## src/rtl/ring_mon_pkg.sv

```systemverilog
// Shared types and helpers for the ring phase monitor.
// Helpers work on MAX_W-wide vectors with an explicit ring width so that
// any instance width up to MAX_W can reuse them.
package ring_mon_pkg;

  localparam int unsigned MAX_W = 32;

  typedef enum logic [1:0] {
    UNSYNC,
    LOCKED,
    ERR
  } mon_state_t;

  // INIT pattern (MSB-only) for a ring of width w
  function automatic logic [MAX_W-1:0] init_pat(input int unsigned w);
    return MAX_W'(1) << (w - 1);
  endfunction

  // Expected successor: rotate right by one within a ring of width w
  function automatic logic [MAX_W-1:0] rot(input logic [MAX_W-1:0] p,
                                           input int unsigned     w);
    logic [MAX_W-1:0] pm;
    pm = p & ((init_pat(w) << 1) - MAX_W'(1));
    return (pm >> 1) | (MAX_W'(pm[0]) << (w - 1));
  endfunction

  // Exactly one bit set
  function automatic logic is_onehot(input logic [MAX_W-1:0] p);
    return (p != '0) && ((p & (p - MAX_W'(1))) == '0);
  endfunction

endpackage

```

## src/rtl/ring_phase_monitor_onehot_enc.sv

```systemverilog
// One-hot to phase-index encoder: MSB maps to index 0, LSB to WIDTH-1.
// legal is high only when exactly one bit is set.
module onehot_enc
  import ring_mon_pkg::*;
#(
  parameter  int unsigned WIDTH = 4,
  localparam int unsigned IW    = (WIDTH > 1) ? $clog2(WIDTH) : 1
) (
  input  logic [WIDTH-1:0] vec,
  output logic [IW-1:0]    idx,
  output logic             legal
);

  // Priority scan; for illegal inputs idx is don't-care but defined
  always_comb begin
    idx = '0;
    for (int unsigned i = 0; i < WIDTH; i++) begin
      if (vec[i]) idx = IW'(WIDTH - 1 - i);
    end
    legal = is_onehot(MAX_W'(vec));
  end

endmodule

```

## src/rtl/ring_phase_monitor.sv

```systemverilog
// Ring phase monitor: checks a one-hot ring counter for legal rotation,
// reports its phase and counts revolutions.
// Optional macro RING_MON_RELOCK_EN: allow ERR to re-lock on a legal
// rotation step without a ring_clr (sticky error is kept).
module ring_phase_monitor
  import ring_mon_pkg::*;
#(
  parameter  int unsigned WIDTH = 4,
  parameter  int unsigned REV_W = 8,
  localparam int unsigned PW    = (WIDTH > 1) ? $clog2(WIDTH) : 1
) (
  input  logic             clk,
  input  logic             clr_n,
  input  logic             ring_clr,
  input  logic [WIDTH-1:0] ring_q,
  output logic [PW-1:0]    phase,
  output logic             locked,
  output logic             rev_tick,
  output logic [REV_W-1:0] rev_cnt,
  output logic             err,
  output logic             err_stky
);

  localparam logic [WIDTH-1:0] INIT    = WIDTH'(init_pat(WIDTH));
  localparam logic [WIDTH-1:0] LSB_ONE = WIDTH'(1);

  mon_state_t       state_q, state_d;
  logic [WIDTH-1:0] cur, prev_q, exp_q;
  logic             clr_d;
  logic [PW-1:0]    cur_idx;
  logic             cur_legal;
  logic             relock_clr, err_d, tick_d;

  assign cur   = ring_q;
  assign exp_q = WIDTH'(rot(MAX_W'(prev_q), WIDTH));

`ifdef RING_MON_RELOCK_EN
  logic prev_legal;
  assign prev_legal = is_onehot(MAX_W'(prev_q));
`endif

  onehot_enc #(.WIDTH(WIDTH)) u_enc (
    .vec   (cur),
    .idx   (cur_idx),
    .legal (cur_legal)
  );

  // State register
  always_ff @(posedge clk or negedge clr_n) begin
    if (!clr_n) state_q <= UNSYNC;
    else        state_q <= state_d;
  end

  // Next-state logic
  always_comb begin
    state_d    = state_q;
    relock_clr = 1'b0;
    case (state_q)
      UNSYNC: if (clr_d && cur == INIT) state_d = LOCKED;
      LOCKED: begin
        if (clr_d) begin
          if (cur != INIT) state_d = ERR;
        end else if (!(cur_legal && cur == exp_q)) begin
          state_d = ERR;
        end
      end
      ERR: begin
        if (clr_d && cur == INIT) begin
          state_d    = LOCKED;
          relock_clr = 1'b1;
        end
`ifdef RING_MON_RELOCK_EN
        else if (prev_legal && cur == exp_q) begin
          state_d = LOCKED;
        end
`endif
      end
      default: state_d = UNSYNC;
    endcase
  end

  assign err_d  = (state_q == LOCKED) && (state_d == ERR);
  // A reload (clr_d) never counts as a revolution
  assign tick_d = (state_q == LOCKED) && !clr_d && (prev_q == LSB_ONE) && (cur == INIT);
  assign locked = (state_q == LOCKED);

  // Sample history and registered outputs
  always_ff @(posedge clk or negedge clr_n) begin
    if (!clr_n) begin
      prev_q   <= '0;
      clr_d    <= 1'b0;
      phase    <= '0;
      rev_tick <= 1'b0;
      rev_cnt  <= '0;
      err      <= 1'b0;
      err_stky <= 1'b0;
    end else begin
      prev_q   <= cur;
      clr_d    <= ring_clr;
      rev_tick <= tick_d;
      err      <= err_d;
      if (state_d == LOCKED) phase <= cur_idx;
      if (clr_d)       rev_cnt <= '0;
      else if (tick_d) rev_cnt <= rev_cnt + REV_W'(1);
      if (err_d)           err_stky <= 1'b1;
      else if (relock_clr) err_stky <= 1'b0;
    end
  end

endmodule

```

## config.mk

```make
export PLATFORM = asap7
export DESIGN_NAME = ring_phase_monitor
export DESIGN_NICKNAME = d
export VERILOG_FILES = /design/src/rtl/ring_mon_pkg.sv /design/src/rtl/ring_phase_monitor_onehot_enc.sv /design/src/rtl/ring_phase_monitor.sv
export SDC_FILE = /design/constraint.sdc
export NUM_CORES = 1
export LEC_CHECK = 0
export BUFFER_PORTS_ARGS = -buffer_cell BUFx2_ASAP7_75t_R
export CORE_ASPECT_RATIO = 0.6
export CORE_MARGIN = 1
export CORE_UTILIZATION = 54
export CORNER = WC
export CTS_CLUSTER_DIAMETER = 5
export CTS_CLUSTER_SIZE = 16
export DETAILED_ROUTE_END_ITERATION = 10
export PLACE_DENSITY = 0.79
export SYNTH_ARGS = -nofsm -noshare
export SYNTH_HDL_FRONTEND = slang
export SYNTH_SLANG_ARGS = --single-unit
```

## constraint.sdc

```tcl
# times in ps, capacitances in fF
create_clock -name clk -period 470 [get_ports clk]
set_input_delay 47 -clock clk [delete_from_list [all_inputs] [get_ports clk]]
set_output_delay 47 -clock clk [all_outputs]
set_load 3 [all_outputs]
```

Word-level counts from Yosys, hierarchy flattened

Cells that the tools add are included.

Bits in registers: 20
Input port bits: 7
Output and inout bits: 14
Word-level logic and storage cells: 49

Add/sub/neg operators: 2
Equality and inequality tests: 8
Mux-type cells: 15
Bitwise operators: 2
Reductions and logical operators: 14

Operator list:

| cell                | count |
|---|---|
| $and 4x32->32       | 1 |
| $logic_not 32->1    | 1 |
| $mux 2              | 8 |
| $mux 8              | 2 |
| $add 8x1->8 const B | 1 |
| $logic_and 1x1->1   | 7 |
| $sub 4x1->5 const B | 1 |
| $eq 2x1->1 const B  | 2 |
| $eq 2x2->1 const B  | 2 |
| $eq 4x1->1 const B  | 1 |
| $eq 4x4->1          | 1 |
| $eq 4x4->1 const B  | 1 |
| $mux 1              | 4 |
| $ne 4x4->1 const B  | 1 |
| $or 3x4->4          | 1 |
| $pmux 2 s2          | 1 |
| $reduce_bool 2->1   | 2 |
| $reduce_bool 4->1   | 1 |
| $logic_not 2->1     | 1 |
| $reduce_or 2->1     | 1 |
| $logic_not 1->1     | 1 |

Depth between registers and ports, before layout

Depth in word-level cells: 11
Gate-level depth with buffers: 7
Depth with buffers taken out: 5

Hierarchy

From an unflattened synthesis, not the netlist that was laid out.

Cells, all modules: 116
Area total of the unflattened synthesis: 16.184 µm²

Modules (own cells, without submodules):

| module             | instances | cells each | area each (µm²) | sequential area each (µm²) |
|---|---|---|---|---|
| ring_phase_monitor | 1         | 105        | 15.119          | 7.582 |
| onehot_enc         | 1         | 11         | 1.064           | 0.000 |

Least setup slack after synthesis

No wires, ideal clock.

Kind: register to register
From: reg prev_q[3]
To: reg rev_cnt[6]
Setup time: 33.0 ps
Data arrival time: 387.5 ps
Data required time: 437.0 ps
Slack: 49.6 ps
Stages on the path, launching flop included: 8
Path buffers: 2
Period minus slack after synthesis: 420.4 ps
Cells stage by stage: DFFASRHQNx1 > NAND2x1 > OR5x1 > OR5x1 > BUFx3 > OAI21x1 > OA211x2 > BUFx3

Word-level cells in the longest chain between the ends: 4

Ends and longest elaborated chain:

| item                               | RTL line                  | source |
|---|---|---|
| from (decl)                        | ring_phase_monitor.sv:28  | `logic [WIDTH-1:0] cur, prev_q, exp_q;` |
| from (signal assigned)             | ring_phase_monitor.sv:98  | `prev_q <= cur;` |
| $eq 4x1->1                         | ring_phase_monitor.sv:84  | `assign tick_d = (state_q == LOCKED) && !clr_d && (prev_q == LSB_ONE) && (cur == INIT);` |
| $logic_and 1x1->1 (2 in a row)     | ring_phase_monitor.sv:84  |  |
| $reduce_bool 2->1 (no source line) | -                         |  |
| to (signal assigned)               | ring_phase_monitor.sv:104 | `else if (tick_d) rev_cnt <= rev_cnt + REV_W'(1);` |
| to (decl)                          | ring_phase_monitor.sv:19  | `output logic [REV_W-1:0] rev_cnt,` |

Every way passes these cells.
A chain may end at the register's enable or synchronous reset.

Worst setup path in the final report

From: reg prev_q[3]
To: reg rev_cnt[7]

Same word-level chain as after synthesis.

==> results.tsv <==
stage	metric	value	unit
run_status	status	finished, final reports clean	
setup_path	worstSetupPathType	reg2reg	
cts	post_cts_resized	0	
route	detail-route-antenna-nets	0	
synth	yosys.area.top_type	DFFASRHQNx1_ASAP7_75t_R	
cts	clkSlewWorstSetupHoldPaths	48	ps
synth	yosys_warn_count	1	
cts	cts_post_setup_buffers_inserted	0	
grt	grt_use_total	6.23	%
setup_path	r2r_start	prev_q[3]$_DFF_PN0_	
setup_path	worst_ep_required_time	513	ps
place	post-dp-hpwl	189	um
run	max_cap_violations	0	
route	routed_wl	242	um
synth	post-synth-top-area-fraction	52.3	%
setup_path	critical_path.endpoint_type	register	
cts	cts-hold-fix-buffers	7	
pwr	power.leakage	187	nW
die	die_width	8.69	um
route	post_drt_wl_per_cell	1.37	um
cts	ctsLongestPathBuffers	2	
cts	tritoncts	built	
cts	clock-root-buffer	BUFx2_ASAP7_75t_R	
sta	rsz0062_at_grt	false	
sta	setup_total_negative_slack	0	ps
synth	synth.most_common_cell	INVx1_ASAP7_75t_R	
layout	finalCoreUtilization	72.4	%
sta	post-route-period-util	90.6	%
cts	insertion_delay	68	ps
synth	synth_area_per_cell	0.142	um^2
setup_path	worst_setup_path_start_kind	register	
place	placement.io_buffers	20	
grt	grt_pass1_vias	921	
die	initial_utilization	57.8	%
grt	overflow	0	
layout	num-nets-final	158	
die	top_level_ports	21	
pwr	internal_power	0.0000362	W
sta	setup_viol	0	
pwr	vdd_ir_drop_max	0.000739	V
die	area_of_the_die	52.3	um^2
route	number_of_detailed_route_iterations_in_the_first_pass	3	
synth	post_synth_most_frequent_cells	24 x INVx1_ASAP7_75t_R, 20 x DFFASRHQNx1_ASAP7_75t_R, 6 x AND2x2_ASAP7_75t_R	
layout	register_area	7.58	um^2
sta	final_hold_viol_count	0	
sta	slew_viol_final	0	
cts	cts.sink_count	20	
layout	insertedDiodeCount	0	
setup_path	crit_path_max_fanout	6	
sta	shortest_clock_period_the_worst_path_allows_after_layout	426	ps
cts	cts-buffers-inserted	3	
cts	cts-htree-levels	1	
layout	multiInputGateArea	5.58	um^2
setup_path	cp-startpoint	prev_q[3]$_DFF_PN0_	
route	viasPerCell	5.75	
die	fp.dieH	6.02	um
sta	timing_worst_slew_pin_value	128	ps
pwr	switching_share	33.0	%
min_path	worst_hold_startpoint	ring_q[1]	
route	drt_drc_violations_left	0	
place	gp_routability_congestion	0.498	
setup_path	critical_path_arrival	469	ps
min_path	worstHoldPathType	in2reg	
place	numPlacedInstances	167	
synth	synth.cell_area	14.5	um^2
grt	grt_first_pass_wirelength	403	um
layout	layout-area-overhead-vs-synth	25.2	%
synth	synth_cell_types	22	
pwr	share_seq_of_total_power	51.3	%
pwr	powerDensity	2990	mW/mm^2
synth	async_flop_share	100	%
sta	worst_slew_margin_rel	60.1	%
route	first_iter_violations	17	
synth	ys_ff_latch	20	
die	placementRows	14	
grt	grt_start_max_net_pins	21	
layout	finalNonFillerCells	177	
layout	drive_gt1_share	33.6	%
pwr	share_clk_of_total_power	30.0	%
pwr	power.switching	0.0000179	W
route	routed-via-count	1017	
synth	synth_top_area_cells	DFFASRHQNx1_ASAP7_75t_R 52%, INVx1_ASAP7_75t_R 7.2%, OAI21x1_ASAP7_75t_R 4.0%	
die	coreArea	25.1	um^2
synth	postSynth.topFlopCell	DFFASRHQNx1_ASAP7_75t_R	
synth	synth_cells	102	
pwr	comb_power_share	18.6	%
layout	fillCellCount	136	
sta	achievable-frequency	2350	MHz
sta	worst_clock_skew	5.90	ps
synth	synth_sequential_area_ratio	52.3	%
[metrics by stage]
stage	hold WS [ps]	area (um^2)	worst slack, ps	total power [W]
2_1_floorplan	18.8	15.3	49.6	0.0000348
3_3_place_gp	53.9	17.4	37.0	0.0000378
3_5_place_dp	53.9	17.4	31.7	0.0000381
4_1_cts	4.13	18.2	45.9	0.0000546
5_1_grt	2.44	18.2	33.5	0.0000562
6_report	5.18	18.2	44.0	0.0000543
[layout by cell type (no fill, tap or decap), types with 2 or more instances in the layout]
master and instances:
DFFASRHQNx1_ASAP7_75t_R 20, NAND2x1_ASAP7_75t_R 5, BUFx2_ASAP7_75t_R 31, AND2x2_ASAP7_75t_R 6, AO21x1_ASAP7_75t_R 5, TIEHIx1_ASAP7_75t_R 20
OR4x1_ASAP7_75t_R 3, AND3x1_ASAP7_75t_R 4, XNOR2x2_ASAP7_75t_R 3, OR3x1_ASAP7_75t_R 4, AND5x1_ASAP7_75t_R 2, NOR2x1_ASAP7_75t_R 2
OR2x2_ASAP7_75t_R 4, INVx1_ASAP7_75t_R 24, OAI21x1_ASAP7_75t_R 5, OR5x1_ASAP7_75t_R 3, OA211x2_ASAP7_75t_R 4
[power groups by stage]
stage | Sequential [W] | Combinational (W) | Clock [W]
6_report | 0.0000279 | 0.0000101 | 0.0000163
5_1_grt | 0.0000280 | 0.0000107 | 0.0000175
3_3_place_gp | 0.0000287 | 0.00000919 | 0
4_1_cts | 0.0000279 | 0.0000101 | 0.0000166
2_1_floorplan | 0.0000285 | 0.00000625 | 0
3_5_place_dp | 0.0000287 | 0.00000934 | 0
[final timing paths]
kind	end	slack (ps)	depth (start not counted)
worst max register to register	rev_cnt[7]$_DFFE_PN0P_	44	5
worst min-delay path	prev_q[1]$_DFF_PN0_	5	2
max in group asynchronous	state_q[1]$_DFF_PN0_	424	2
worst max-delay path	rev_cnt[7]$_DFFE_PN0P_	44	5
worst min register to register	err_stky$_DFFE_PN0P_	98	2
min in group asynchronous	clr_d$_DFF_PN0_	10	2
[worst max-delay path, cell delays in order (launching register included)]
cell                     delay (ps)
DFFASRHQNx1_ASAP7_75t_R         104
NAND2x1_ASAP7_75t_R              18
OR5x1_ASAP7_75t_R                95
OR5x1_ASAP7_75t_R               109
OAI21x1_ASAP7_75t_R              30
AND3x2_ASAP7_75t_R               44
[area by class of cell]
type                    instances  share of cell area [%]
well taps                      28                    4.49
multi-input cells              54                    30.7
clock buffers                   3                    1.20
inverters                      24                    5.78
tie cells                      20                    4.82
repair buffers                 28                    11.2
flip-flops and latches         20                    41.7
[per-layer routing]
layer | GRT usage [%] | vias up | wire length, um
M7 | 0 | - | 0
M6 | 0 | 0 | 0
M5 | 2.02 | 0 | 9
M4 | 3.36 | 13 | 28
M3 | 12.2 | 59 | 114
M2 | 13.0 | 545 | 90
M1 | - | 400 | -
[cells by family after synthesis]
family / share of synthesized area (%)
other: 0.302
buffers and inverters: 8.94
xor gates and xnor gates: 5.63
AOI/OAI and AO/OA: 10.3
and+or+nand+nor: 22.6
DFF: 52.3
[state kept, by name (all words and copies together) (netlist names)]
name / cells
rev_cnt: 8
prev_q: 4
phase: 2
state_q: 2
clr_d: 1
err: 1
err_stky: 1
rev_tick: 1
(Power assumes the default switching activity.)
